`src/rtl/button_conditioner.sv`:
```
// Push-button conditioner: 2-flop synchroniser, debounce and press/release/auto-repeat
// events per button, all registered in the clk domain.
//
// state  | meaning
// IDLE   | debounced level is released, waiting for an accepted press
// DOWN   | held, counting towards the first auto-repeat (idle timer if repeat disabled)
// REPEAT | held past the repeat delay, pulsing every REPEAT_RATE cycles
module button_conditioner #(
  parameter int               N_BTN           = 7,
  parameter int               DEBOUNCE_CYCLES = 500000,
  parameter int               REPEAT_DELAY    = 25000000,
  parameter int               REPEAT_RATE     = 10000000,
  parameter logic [N_BTN-1:0] REPEAT_MASK     = 7'b0001111,
  parameter bit               ACTIVE_LOW_IN   = 1'b1
) (
  input  logic             clk,
  input  logic             rst,
  input  logic [N_BTN-1:0] btn_raw,
  output logic [N_BTN-1:0] btn_level,
  output logic [N_BTN-1:0] btn_press,
  output logic [N_BTN-1:0] btn_release,
  output logic             any_press
);

  localparam int DB_W    = $clog2(DEBOUNCE_CYCLES + 1);
  localparam int RPT_MAX = (REPEAT_DELAY > REPEAT_RATE) ? REPEAT_DELAY : REPEAT_RATE;
  localparam int RPT_W   = $clog2(RPT_MAX + 1);

  localparam logic [DB_W-1:0]  DB_LAST    = DB_W'(DEBOUNCE_CYCLES - 1);
  localparam logic [RPT_W-1:0] DELAY_LAST = RPT_W'(REPEAT_DELAY - 1);
  localparam logic [RPT_W-1:0] RATE_LAST  = RPT_W'(REPEAT_RATE - 1);

  typedef enum logic [1:0] {IDLE, DOWN, REPEAT} state_t;

  logic [N_BTN-1:0] raw_pol;
  logic [N_BTN-1:0] sync_q1;
  logic [N_BTN-1:0] btn_s;

  // Inversion happens ahead of the synchroniser so reset leaves it at "not pressed".
  assign raw_pol = ACTIVE_LOW_IN ? ~btn_raw : btn_raw;

  always_ff @(posedge clk or negedge rst) begin
    if (!rst) begin
      sync_q1 <= '0;
      btn_s   <= '0;
    end else begin
      sync_q1 <= raw_pol;
      btn_s   <= sync_q1;
    end
  end

  for (genvar i = 0; i < N_BTN; i++) begin : g_btn
    state_t           state;
    logic             level_q;
    logic             press_q;
    logic             release_q;
    logic [DB_W-1:0]  db_cnt;
    logic [RPT_W-1:0] rpt_cnt;
    logic             differ;
    logic             accept;

    assign differ = (btn_s[i] != level_q);
    assign accept = differ && (db_cnt == DB_LAST);

    always_ff @(posedge clk or negedge rst) begin
      if (!rst) begin
        state     <= IDLE;
        level_q   <= 1'b0;
        press_q   <= 1'b0;
        release_q <= 1'b0;
        db_cnt    <= '0;
        rpt_cnt   <= '0;
      end else begin
        press_q   <= 1'b0;
        release_q <= 1'b0;

        if (!differ || accept) begin
          db_cnt <= '0;
        end else begin
          db_cnt <= db_cnt + DB_W'(1);
        end
        if (accept) begin
          level_q <= btn_s[i];
        end

        // A release always wins over a repeat pulse due in the same cycle.
        case (state)
          IDLE: begin
            if (accept) begin
              state   <= DOWN;
              press_q <= 1'b1;
              rpt_cnt <= '0;
            end
          end
          DOWN: begin
            if (accept) begin
              state     <= IDLE;
              release_q <= 1'b1;
              rpt_cnt   <= '0;
            end else if (REPEAT_MASK[i]) begin
              if (rpt_cnt == DELAY_LAST) begin
                state   <= REPEAT;
                press_q <= 1'b1;
                rpt_cnt <= '0;
              end else begin
                rpt_cnt <= rpt_cnt + RPT_W'(1);
              end
            end
          end
          REPEAT: begin
            if (accept) begin
              state     <= IDLE;
              release_q <= 1'b1;
              rpt_cnt   <= '0;
            end else if (rpt_cnt == RATE_LAST) begin
              press_q <= 1'b1;
              rpt_cnt <= '0;
            end else begin
              rpt_cnt <= rpt_cnt + RPT_W'(1);
            end
          end
          default: begin
            state   <= IDLE;
            rpt_cnt <= '0;
          end
        endcase
      end
    end

    assign btn_level[i]   = level_q;
    assign btn_press[i]   = press_q;
    assign btn_release[i] = release_q;
  end

  assign any_press = |btn_press;

endmodule
```
`config.mk`:
```
export PLATFORM = ihp-sg13g2
export DESIGN_NAME = button_conditioner
export DESIGN_NICKNAME = d
export VERILOG_FILES = /design/src/rtl/button_conditioner.sv
export SDC_FILE = /design/constraint.sdc
export NUM_CORES = 1
export LEC_CHECK = 0
export ABC_AREA = 1
export ABC_CLOCK_PERIOD_IN_PS = 2600
export BUFFER_PORTS_ARGS = -buffer_cell sg13g2_buf_2
export CORE_ASPECT_RATIO = 0.75
export CORE_UTILIZATION = 26
export CTS_CLUSTER_SIZE = 4
export DETAILED_ROUTE_END_ITERATION = 8
export GPL_TIMING_DRIVEN = 0
export SETUP_SLACK_MARGIN = 0.3
export SYNTH_ARGS = -nofsm -noshare
export SYNTH_HDL_FRONTEND = slang
export SYNTH_SLANG_ARGS = --single-unit
export TNS_END_PERCENT = 1
```
`constraint.sdc`:
```
create_clock -name clk -period 2.6 [get_ports clk]
set_input_delay 0.26 -clock clk [delete_from_list [all_inputs] [get_ports clk]]
set_output_delay 0.26 -clock clk [all_outputs]
set_load 0.05 [all_outputs]
```
* Word level (Yosys, flattened, before mapping)
Index checks and enable logic that the tools add are counted.
** Operators by class
- Reductions and logical operators :: 46
- Add/sub/neg operators :: 14
- Equality and inequality tests :: 60
- Bitwise operators :: 1
- Muxes and demuxes :: 115
** Operators with widths (number)
- 2-to-1 mux 25 bit :: 29
- one-hot mux 25 bit (3 select lines) :: 4
- adder 25 x 1 -> 25 bit, second input constant :: 7
- equality test 25 x 24 -> 1 bit, second input constant :: 7
- one-hot mux 25 bit (2 select lines) :: 3
- adder 19 x 1 -> 19 bit, second input constant :: 7
- equality test 19 bit, second input constant :: 7
- 2-to-1 mux 19 bit :: 7
- equality test 25 bit, second input constant :: 4
- 2-to-1 mux 2 bit :: 22
- 2-to-1 mux 1 bit :: 36
- one-hot mux 2 bit (3 select lines) :: 4
- inequality test 2 bit, second input constant :: 11
- OR reduction 2 bit :: 10
- equality test 2 x 1 -> 1 bit, second input constant :: 7
- equality test 2 bit, second input constant :: 7
- logical NOT 2 bit :: 7
- inequality test 2 x 1 -> 1 bit, second input constant :: 6
- inequality test 3 bit, second input constant :: 4
- one-hot mux 1 bit (3 select lines) :: 4
- one-hot mux 2 bit (2 select lines) :: 3
- AND reduction 3 bit :: 4
- logical AND 1 bit :: 7
- logical NOT 1 bit :: 7
- 6 further kinds :: 22
** Storage, ports and cells
- Flip-flop bits (word level) :: 357
- Word-level logic and storage cells :: 280
- Bits of input ports :: 9
- Output and inout bits :: 22

* Longest topological paths before layout
Gate-level depths: netlist of the first run.
- Depth after elaboration :: 4
- Depth in mapped cells :: 16
- Gate-level depth less buffers :: 16

* Worst setup path before layout of the first run
OpenSTA, ideal clock, no wires.
- Path kind :: register -> register
- Start point :: reg g_btn[2].db_cnt[0]
- End point :: reg g_btn[2].rpt_cnt[23]
- Stages on the path, launching flop included :: 14
- Library setup time :: 120 ps
- Buffers on the path :: 1
- Slack :: 1089 ps
- Required time :: 2480 ps
- Clock period less this slack :: 1511 ps
- Data arrival time :: 1391 ps
- Cell sequence :: dfrbpq_1 nand2_1 nor2b_2 nand2_2 nor2_1 nand2_2 nand2_1 buf_8 nand4_1 nor4_2 nand2_2 nor2_2 nor2_1 nor2_1
** Between the ends
- Longest elaborated chain between the ends :: 4
- Elaborated cells on any way between the ends :: 6
- Those cells by class :: 2 x eq/ne; 3 x mux; 1 x reduce/logical
** Ends and longest elaborated chain
- from (decl) :: RTL line 57 : logic [DB_W-1:0] db_cnt;
- from (signal assigned) :: RTL line 80 : db_cnt <= db_cnt + DB_W'(1);
- equality test 19 bit (*) :: RTL line 63 : assign accept = differ && (db_cnt == DB_LAST);
- logical AND 1 bit (*) :: RTL line 63
- 2-to-1 mux 25 bit, on equally long branches :: RTL line 111, 96
- one-hot mux 25 bit (3 select lines) :: RTL line 87 : case (state)
- to (signal assigned) :: RTL line 106 : rpt_cnt <= rpt_cnt + RPT_W'(1);
- to (signal assigned) :: RTL line 119 : rpt_cnt <= rpt_cnt + RPT_W'(1);
- to (decl) :: RTL line 58 : logic [RPT_W-1:0] rpt_cnt;
Every way passes the cells marked *; elsewhere a longest branch is shown, timed or not.
A chain may end at the register's enable or synchronous reset.

* Final worst setup path of the first run
- Start point :: reg g_btn[2].db_cnt[0]
- End point :: reg g_btn[2].rpt_cnt[19]
The elaborated chain is that of the path after synthesis.

==> qor.yml, run 1 <==
power_density_nw_per_um2: 446.6
root_buffer: "buf_16"
cts_hold_buf: 0
gr-total-overflow: 0
fin_crit_sh_pct: 79.26
pin_count: 31
final_nets: 1786
relSlewSlack_pct: 83.60
fin_worst_skew_ps: 6.673
antenna_found_initial: 0
grt_use_total_pct: 4.496
drive_above_1_share_pct: 11.03
die_area_um2: 116900
nWellTaps: 0
dpl.hpwl_um: 28690
cts.sinks: 279
tns_ps: 0
max_freq_mhz: 485.3
use_metal4_pct: 0.01454
grt_max_degree: 17
worst_path_max_delay_cell: "nor4_2"
place.gp.congestion: 0.4426
layout_min_cycle_time_ps: 2061
crit_family: "simple AND/OR/NAND/NOR gates"
worst-setup-path-type: "reg -> reg"
final_area_um2: 29560
place_area_um2: 25160
cts_htree_levels: 4
crit_path_start_kind: "flop"
peakVddDrop_mv: 4.631
required_ps: 2780
outcome: "finished with violations"
ys_types: 31
grt_pass1_vias: 11160
violations: "max-fanout violations"
vias_per_cell: 5.927
synth-seq-cells: 279
fill_cells: 5903
yosys-top-cells-area: "dfrbpq_1 56%, nor2_1 9.1%, nor3_1 7.6%"
ctsResizeCount: 0
worstPathMaxFanout: 8
synthCells: 1596
metal2_usage_pct: 10.64
yosys_warnings: 1
max_stage_delay_ps: 380
worst_path_most_repeated_cell: "nand2_2"
worst_setup_path_end_kind: "flop"
hold_path_class: "in -> reg"
power.total_uw: 13200
antenna_cells: 0
drtIter0Drc: 402
wl_per_cell_um: 21.91
post-cts-setup-buffer-count: 0
cp_cell_sequence: "nand2_1 -> nor2b_2 -> nand2_2 -> nor2_1 -> nand2_2 -> nand2_1 -> buf_8 -> buf_1 -> nand4_1 -> nor4_2 -> nand2_2 -> inv_1 -> nor2_1 -> nor3_1"
die_h_um: 300.5
rows: 69
vias: 10590
grt.metal3_usage_pct: 7.621
drt_pass1_iterations: 4
finalHoldViolCount: 0
drc_errors: 0
synthToLayoutAreaGrowth_pct: 20.98
cts_tree: "built"
postLayoutCoreUtil_pct: 32.08
syn_area_um2: 24440
final_cell_mix: "308 x nor2_1, 279 x dfrbpq_1, 261 x inv_1, 205 x nor3_1, 148 x nand2_1"
synthesis.nets: 1605
setup_ws_ps: 539.4
grt-busiest-layer: "Metal2"
drv_fanout: 1
io_buffers: 30
setup_viol: 0
rsz0062_at_grt: "false"
wirelength_um: 39130
ys_seq_area_share_pct: 55.93
ant_nets: 0
die_w_um: 389.0
drv_cap: 0
critPathArrivalTime_ps: 2240
leakagePower_uw: 4.108
cts_buffers: 87
synth_top_area_share_pct: 55.93
crit_buf_inv: 3
clk_latency_ps: 310
yosys.area.top_type: "dfrbpq_1"
final-max-slew-violation-count: 0
post-place-ws_ps: 551.1
layout_commonest_cell: "nor2_1"
grt_pass1_wl_um: 66030
worst_pin_slew_ps: 411.2
initial_utilization_pct: 26.52
cts.clk_slew.worst_paths_ps: 20
syn-mean-instance-area_um2: 15.31
clockBufferDepth: 3
core_area_um2: 92140
==> state kept, by name, indices dropped and copies added (netlist names) <==
name and count:
g_btn.db_cnt 133, g_btn.rpt_cnt 100, g_btn.state 11, btn_s 7
g_btn.level_q 7, g_btn.press_q 7, g_btn.release_q 7, sync_q1 7
==> kinds of logic after synthesis <==
| kind of cell | Yosys count | share of synthesized area (%) |
|---|---|---|
| AND/OR/NAND/NOR | 925 | 32.82 |
| buffers and inverters | 304 | 7.187 |
| flip-flops | 279 | 55.93 |
| AO/OA/AOI/OAI | 66 | 2.650 |
| XOR/XNOR | 15 | 0.8910 |
| multiplexers | 7 | 0.5198 |
==> area by class of cell <==
cell class | instances | area [um2] | share of cell area (%)
Timing Repair Buffer | 92 | 722.1 | 2.443
Clock inverter | 1 | 5.443 | 0.01841
Clock buffer | 97 | 4400 | 14.88
Sequential cell | 279 | 13670 | 46.23
Buffer | 41 | 319.3 | 1.080
Inverter | 263 | 1437 | 4.861
Multi-Input combinational cell | 1013 | 9012 | 30.48
==> per-layer routing <==
layer	vias up	routed length, um	share of wire, %
Metal4	0	406	1.0
Metal3	102	17870	46
Metal1	5745	-	-
Metal5	-	0	0
Metal2	4738	20860	53
==> synth_stat cells, drive strengths merged <==
cell type / instances
dfrbpq: 279
nand3: 53
and3: 4
or2: 2
a22oi: 2
a21oi: 29
nand4: 47
nand3b: 4
nand2b: 14
nor2: 315
a221oi: 7
inv: 263
nor4: 32
nand2: 165
xnor2: 8
mux2: 7
nor3: 226
buf: 41
nor2b: 47
and2: 16
xor2: 7
o21ai: 26
a21o: 2
==> worst paths after layout <==
check	depth (start not counted)	slack (ps)	end	startpoint
min reg2reg	0	190	btn_s[5]	sync_q1[5]
max in group asynchronous	6	1260	g_btn[1].rpt_cnt[15]	rst
max reg2reg	14	540	g_btn[2].rpt_cnt[19]	g_btn[2].db_cnt[0]
min in group asynchronous	3	560	g_btn[2].rpt_cnt[18]	rst
max	14	540	g_btn[2].rpt_cnt[19]	g_btn[2].db_cnt[0]
min	2	50	sync_q1[6]	btn_raw[6]
==> stage by stage <==
step           hold WS [ps]  cells
2_1_floorplan         183.6   1596
3_3_place_gp          185.1   1626
3_5_place_dp          184.2   1688
4_1_cts               1.514   1786
5_1_grt               6.149   1786
6_report              53.44   1786
==> where the power goes <==
| group | switching (uW) | internal [uW] |
|---|---|---|
| logic | 96.4 | 32.3 |
| clock network | 1820 | 5390 |
| registers | 12.1 | 5850 |
No activity file was read; power rests on OpenSTA's default activity.
==> inputs of run 2 (changes only) <==
ABC_CLOCK_PERIOD_IN_PS = 2100   (was 2600)
clock period = 2.1 ns   (was 2.6 ns; I/O delays follow)
==> run 2 against run 1 <==
  * Die area stayed put
  * Power is 24% higher
  * Non-clock buffer count is 57 higher
  * Clock power is 24% higher
  * The run still ends with max-fanout violations unresolved
  * Worst setup slack worse by 230 ps
  * Highest routed layer unchanged
  * Sequential power is 24% higher
  * Core utilization is 0.68 points higher
==> qor.yml, run 2 (synthesis gave the netlist of run 1 again) <==
outcome: "finished with violations"  # unchanged
violations: "max-fanout violations"  # unchanged
initial_utilization_pct: 26.52  # unchanged
worst-setup-path-type: "reg -> reg"  # unchanged
rr_worst_depth: 15  # was 14
die_h_um: 300.5  # unchanged
drc_errors: 0  # unchanged
drive_above_1_share_pct: 12.59  # was 11.03%
cts_tree: "built"  # unchanged
pin_count: 31  # unchanged
fin_crit_sh_pct: 85.43  # was 79.26%
largest_reg_flops: 133  # unchanged
place.gp.congestion: 0.4426  # unchanged
worst_hold_startpoint: "sync_q1[5]"  # was btn_raw[6]
vias: 10830  # was 10.59k
hold_end: "btn_s[5]"  # was sync_q1[6]
drv_fanout: 1  # unchanged
grt_pass1_vias: 11200  # was 11.16k
power.total_uw: 16360  # was 13200 uW
ant_nets: 0  # unchanged
required_ps: 2280  # was 2780 ps
antenna_found_initial: 0  # unchanged
cts.sinks: 279  # unchanged
grt_pass1_wl_um: 66150  # was 66030 um
cts_buffers: 87  # unchanged
worst_pin_slew_ps: 325.4  # was 411.2 ps
peakVddDrop_mv: 6.658  # was 4.631 mV
dp.cells: 1688  # unchanged
drv_cap: 0  # unchanged
dpl.hpwl_um: 28690  # unchanged
grt_max_degree: 17  # unchanged
largest_register: "g_btn.db_cnt"  # unchanged
final_cell_mix: "301 x nor2_1, 279 x dfrbpq_1, 260 x inv_1, 198 x nor3_1, 144 x nand2_1"  # was 308 x nor2_1, 279 x dfrbpq_1, 261 x inv_1, 205 x nor3_1, 148 x nand2_1
clockBufferDepth: 3  # unchanged
r2r_slack_ps: 310  # was 540 ps
layout_commonest_cell: "nor2_1"  # unchanged
wirelength_um: 40110  # was 39130 um
rows: 69  # unchanged
die_w_um: 389.0  # unchanged
gr-total-overflow: 0  # unchanged
postLayoutCoreUtil_pct: 32.77  # was 32.08%
fill_cells: 5874  # was 5903
relSlewSlack_pct: 87.02  # was 83.60%
max_freq_mhz: 557.4  # was 485.3 MHz
grt_use_total_pct: 4.505  # was 4.496%
drt_pass1_iterations: 4  # unchanged
antenna_cells: 0  # unchanged
cts.clk_slew.worst_paths_ps: 20  # about the same
fin_worst_skew_ps: 6.757  # was 6.673 ps
rsz0062_at_grt: "true"  # was false
die_area_um2: 116900  # unchanged
final-max-slew-violation-count: 0  # unchanged
worstPathMaxFanout: 8  # unchanged
core_area_um2: 92140  # unchanged
leakagePower_uw: 4.077  # was 4.108 uW
crit_path_start_kind: "flop"  # unchanged
root_buffer: "buf_16"  # unchanged
nWellTaps: 0  # unchanged
cts_htree_levels: 4  # unchanged
synthToLayoutAreaGrowth_pct: 23.56  # was 20.98%
hold_path_class: "reg -> reg"  # was in -> reg
final_nets: 1843  # was 1786
vias_per_cell: 5.877  # was 5.927
reg2reg_from: "g_btn[2].db_cnt[16]"  # was g_btn[2].db_cnt[0]
fin_cells: 1843  # was 1786
min_path_cells: 0  # was 2
power_density_nw_per_um2: 541.8  # was 446.6 nW/um2
r2r_end: "g_btn[2].rpt_cnt[19]"  # unchanged
layout_min_cycle_time_ps: 1794  # was 2061 ps
io_buffers: 30  # unchanged
clk_latency_ps: 310  # about the same
reg_top3: "g_btn.db_cnt x133, g_btn.rpt_cnt x100, g_btn.state x11"  # unchanged
finalHoldViolCount: 0  # unchanged
setup_viol: 0  # unchanged
wl_per_cell_um: 21.76  # was 21.91 um
drtIter0Drc: 430  # was 402
critPathArrivalTime_ps: 1970  # was 2240 ps
worst_setup_path_end_kind: "flop"  # unchanged
## run 2: cell count changes in the layout (fill, tap and decap cells not counted), moves of 7 or more
cell,change
nor3_1,-7
buf_2,+10
buf_1,+37
dlygate4sd3_1,+7
nor2_2,+7
nor2_1,-7
nor3_2,+7
## run 2: critical path: stages (launching register included)
cell and delay [ps]:
dfrbpq_1 190, nand2_1 80, inv_1 60, nand3_1 110
nor2_1 100, nand2_2 110, nand2_1 70, buf_8 80
buf_4 120, nand4_1 180, nor4_2 210, buf_8 130
nand2_2 50, inv_1 50, nor2_1 30, nor3_1 80
## run 2: repair_timing
item	CTS	global route
resized for setup	4	25
setup endpoints to repair	33	123
setup buffers	5	45
endpoints found under the hold margin	7	0
pin swaps	4	17
hold buffers	7	0
## run 2: cell type report
| cell class | count | area, um2 | area share (%) |
|---|---|---|---|
| inverters | 263 | 1439 | 4.765 |
| repair buffers | 149 | 1246 | 4.128 |
| multi-input cells | 1013 | 9114 | 30.18 |
| flip-flops and latches | 279 | 13670 | 45.27 |
| clock buffers | 97 | 4400 | 14.57 |
| plain buffers | 41 | 321.1 | 1.064 |
| clock inverters | 1 | 5.443 | 0.01803 |
## run 2: power by group
| group | internal, uW | switching (uW) |
|---|---|---|
| logic | 47.1 | 120 |
| clock network | 6670 | 2260 |
| registers | 7240 | 15.2 |
| total | 14000 | 2390 |
## run 2: worst max path at each step
| stage | from | slack (ps) | endpoint |
|---|---|---|---|
| after floorplan | g_btn[2].db_cnt[0] | 590 | g_btn[2].rpt_cnt[23] |
| after global placement | rst | -1880 | g_btn[2].db_cnt[0] |
| after detailed placement | g_btn[2].db_cnt[0] | 50 | g_btn[2].rpt_cnt[19] |
| after CTS | g_btn[2].db_cnt[0] | 250 | g_btn[2].rpt_cnt[14] |
| after global routing | g_btn[3].db_cnt[0] | 140 | g_btn[3].db_cnt[18] |
| final | g_btn[2].db_cnt[16] | 310 | g_btn[2].rpt_cnt[19] |
## run 2: per-stage QoR
stage | setup WS (ps) | TNS [ps] | hold slack [ps] | cell area [um2]
after global routing | 139.1 | 0 | 186.5 | 30190
after global placement | -1885 | -485430 | 185.1 | 24710
after CTS | 249.4 | 0 | 188.0 | 29740
after floorplan | 588.9 | 0 | 183.6 | 24440
after detailed placement | 51.05 | 0 | 184.2 | 25160
final | 305.9 | 0 | 188.9 | 30190
## run 2: metal layers
layer   track usage [%]  wire length, um  up-vias  part of all wire (%)
Metal3            7.644            18050      132                    45
Metal4          0.01454              541        0                   1.3
Metal2            10.65            21520     4842                    54
Metal5                0                0        -                     0
Metal1                -                -     5857                     -
==> inputs of run 3 (changes only) <==
CAP_MARGIN = 15   (was default)
CTS_BUF_LIST = sg13g2_buf_2   (was default)
==> run 3 against run 2 <==
  * The run still ends with max-fanout violations unresolved
  * Cell area decreased by 11%
  * Non-clock buffer count is 19 higher
  * Clock-buffer cell count unchanged
  * Hold slack got worse by 37 ps
  * Global-route usage shrank 0.098 points
  * Critical path depth fell by 4
  * Core utilization fell by 3.6 points
  * Via count rose by 0.35%
  * Sequential cell count unchanged
  * Clock skew increased by 34 ps
  * Register-to-register slack about the same
  * Sequential share of layout area increased by 5.6 points
  * Critical path type unchanged
  * Critical endpoint is now g_btn[1].db_cnt[18]
==> qor.yml, run 3 (synthesis gave the netlist of run 1 again) <==
drive_above_1_share_pct: 13.19  # was 12.59%
fill_cells: 6189  # was 5874
max_stage_delay_ps: 200  # was 210 ps
crit_family: "simple AND/OR/NAND/NOR gates"  # unchanged
final_area_um2: 26880  # was 30190 um2
leakagePower_uw: 4.158  # was 4.077 uW
rsz0062_at_grt: "true"  # unchanged
worst-setup-path-type: "reg -> reg"  # unchanged
initial_utilization_pct: 26.52  # unchanged
grt_use_total_pct: 4.406  # was 4.505%
worst_pin_slew_ps: 323.6  # was 325.4 ps
wirelength_um: 39730  # was 40110 um
drc_errors: 0  # unchanged
io_buffers: 30  # unchanged
dpl.hpwl_um: 28690  # unchanged
die_h_um: 300.5  # unchanged
worst_path_most_repeated_cell: "nor3_2"
worstPathMaxFanout: 6  # was 8
hold_path_class: "in -> reg"  # was reg -> reg
synthToLayoutAreaGrowth_pct: 9.994  # was 23.56%
largest_register: "g_btn.db_cnt"  # unchanged
critPathArrivalTime_ps: 2210  # was 1970 ps
grt_pass1_wl_um: 65060  # was 66150 um
clockPowerShare_pct: 23.2  # was 54.6%
largest_reg_flops: 133  # unchanged
drtIter0Drc: 489  # was 430
die_w_um: 389.0  # unchanged
clk_latency_ps: 540  # was 310 ps
p_sw_share_pct: 15.09  # was 14.63%
crit_path_start_kind: "flop"  # unchanged
root_buffer: "buf_2"  # was buf_16
tns_ps: 0  # unchanged
grt_pass1_vias: 11150  # was 11.20k
switchingPower_uw: 1447  # was 2394 uW
fin_worst_skew_ps: 40.90  # was 6.757 ps
drv_cap: 0  # unchanged
place_area_um2: 25160  # unchanged
cts.sinks: 279  # unchanged
fin_crit_sh_pct: 85.80  # was 85.43%
drv_fanout: 1  # unchanged
relSlewSlack_pct: 87.09  # was 87.02%
drt_pass1_iterations: 4  # unchanged
setup_viol: 0  # unchanged
die_area_um2: 116900  # unchanged
final-max-slew-violation-count: 0  # unchanged
vias_per_cell: 5.828  # was 5.877
regArea_um2: 13680  # was 13670 um2
cts_htree_levels: 4  # unchanged
gr-total-overflow: 0  # unchanged
final_nets: 1863  # was 1843
wl_per_cell_um: 21.30  # was 21.76 um
cts.clk_slew.worst_paths_ps: 60  # was 20 ps
worst_path_max_delay_cell: "dfrbpq_2"  # was nor4_2
layout_min_cycle_time_ps: 1802  # was 1794 ps
worst_setup_path_end_kind: "flop"  # unchanged
cts_tree: "built"  # unchanged
violations: "max-fanout violations"  # unchanged
peakVddDrop_mv: 3.026  # was 6.658 mV
required_ps: 2510  # was 2280 ps
layout_commonest_cell: "nor2_1"  # unchanged
vias: 10870  # was 10.83k
multiInputGateArea_um2: 9146  # was 9114 um2
grt_max_degree: 17  # unchanged
pin_count: 31  # unchanged
max_freq_mhz: 555.0  # was 557.4 MHz
nWellTaps: 0  # unchanged
reg_top3: "g_btn.db_cnt x133, g_btn.rpt_cnt x100, g_btn.state x11"  # unchanged
cts_buffers: 88  # was 87
final_cell_mix: "300 x nor2_1, 275 x dfrbpq_1, 260 x inv_1, 198 x nor3_1, 155 x buf_1"  # was 301 x nor2_1, 279 x dfrbpq_1, 260 x inv_1, 198 x nor3_1, 144 x nand2_1
core_area_um2: 92140  # unchanged
p_int_uw: 8135  # was 13960 uW
ant_nets: 0  # unchanged
cp_cell_sequence: "nand3_1 -> nor3_2 -> buf_1 -> nand4_1 -> nor3_2 -> nand4_1 -> buf_2 -> nor3_2 -> nand3_1 -> nand2_1 -> nor2b_2"  # was nand2_1 -> inv_1 -> nand3_1 -> nor2_1 -> nand2_2 -> nand2_1 -> buf_8 -> buf_4 -> nand4_1 -> nor4_2 -> buf_8 -> nand2_2 -> inv_1 -> nor2_1 -> nor3_1
place.gp.congestion: 0.4426  # unchanged
antenna_cells: 0  # unchanged
crit_buf_inv: 2  # was 5
power_frac_comb_pct: 1.7  # was 1.0%
clockBufferDepth: 3  # unchanged
power_density_nw_per_um2: 356.6  # was 541.8 nW/um2
outcome: "finished with violations"  # unchanged
seq_power_share_pct: 75.1  # was 44.3%
finalHoldViolCount: 0  # unchanged
rows: 69  # unchanged
antenna_found_initial: 1  # was 0
## run 3: cell count changes in the layout (fill, tap and decap cells not counted), sizes merged
| cell | before | now |
|---|---|---|
| buf | 280 | 299 |
| inv | 264 | 267 |
## run 3: cell type report
class	instances	share of cell area, %
clock buffers	97	3.274
clock inverters	4	0.08775
plain buffers	41	1.195
multi-input cells	1013	34.03
flip-flops and latches	279	50.88
repair buffers	168	5.171
inverters	263	5.367
## run 3: path summary, 6_finish.rpt
kind,depth (start not counted),slack (ps),start,to
worst max-delay path,11,300,g_btn[1].db_cnt[2],g_btn[1].db_cnt[18]
worst min-delay path,3,150,btn_raw[1],sync_q1[1]
worst max register to register,11,300,g_btn[1].db_cnt[2],g_btn[1].db_cnt[18]
worst min register to register,0,180,sync_q1[3],btn_s[3]
max in group asynchronous,6,1010,rst,g_btn[4].db_cnt[1]
min in group asynchronous,3,310,rst,g_btn[2].rpt_cnt[18]
## run 3: per-stage QoR
step | hold slack [ps] | setup slack [ps] | power, uW | instances | util [%]
after floorplan | 183.6 | 588.9 | 7350 | 1596 | -
after global placement | 185.1 | -1885 | 7497 | 1626 | 26.82
after detailed placement | 184.2 | 51.05 | 7466 | 1688 | 27.30
after CTS | 106.2 | 233.7 | 9627 | 1799 | 28.46
after global routing | 40.13 | 108.8 | 9909 | 1865 | 29.17
final | 151.6 | 298.3 | 9585 | 1865 | 29.17
## run 3: power groups by stage
stage / Combinational, uW / Clock [uW] / Sequential [uW]
5_1_grt: 191 / 2540 / 7180
3_5_place_dp: 164 / 0 / 7300
3_3_place_gp: 131 / 0 / 7370
6_report: 167 / 2220 / 7200
4_1_cts: 173 / 2260 / 7190
2_1_floorplan: 47.2 / 0 / 7300
## run 3: timing repair
item                                    CTS  global route
gates resized for setup                   4            39
cloned                                    0             0
endpoints found under the hold margin     7             0
setup buffers                             3            66
endpoints found under the setup margin   30           129
pin swaps                                 2            30
hold buffers                              7             0
## run 3: per-layer routing
| metal | vias up | routed length, um | global-route usage (%) |
|---|---|---|---|
| Metal5 | - | 36 | 0 |
| Metal3 | 101 | 18050 | 7.493 |
| Metal4 | 5 | 312 | 0 |
| Metal1 | 5869 | - | - |
| Metal2 | 4894 | 21340 | 10.41 |
## run 3: tightest hold or removal path: cells and delay by family
family / cells / cell delay (ps)
buf+inv: 3 / 430
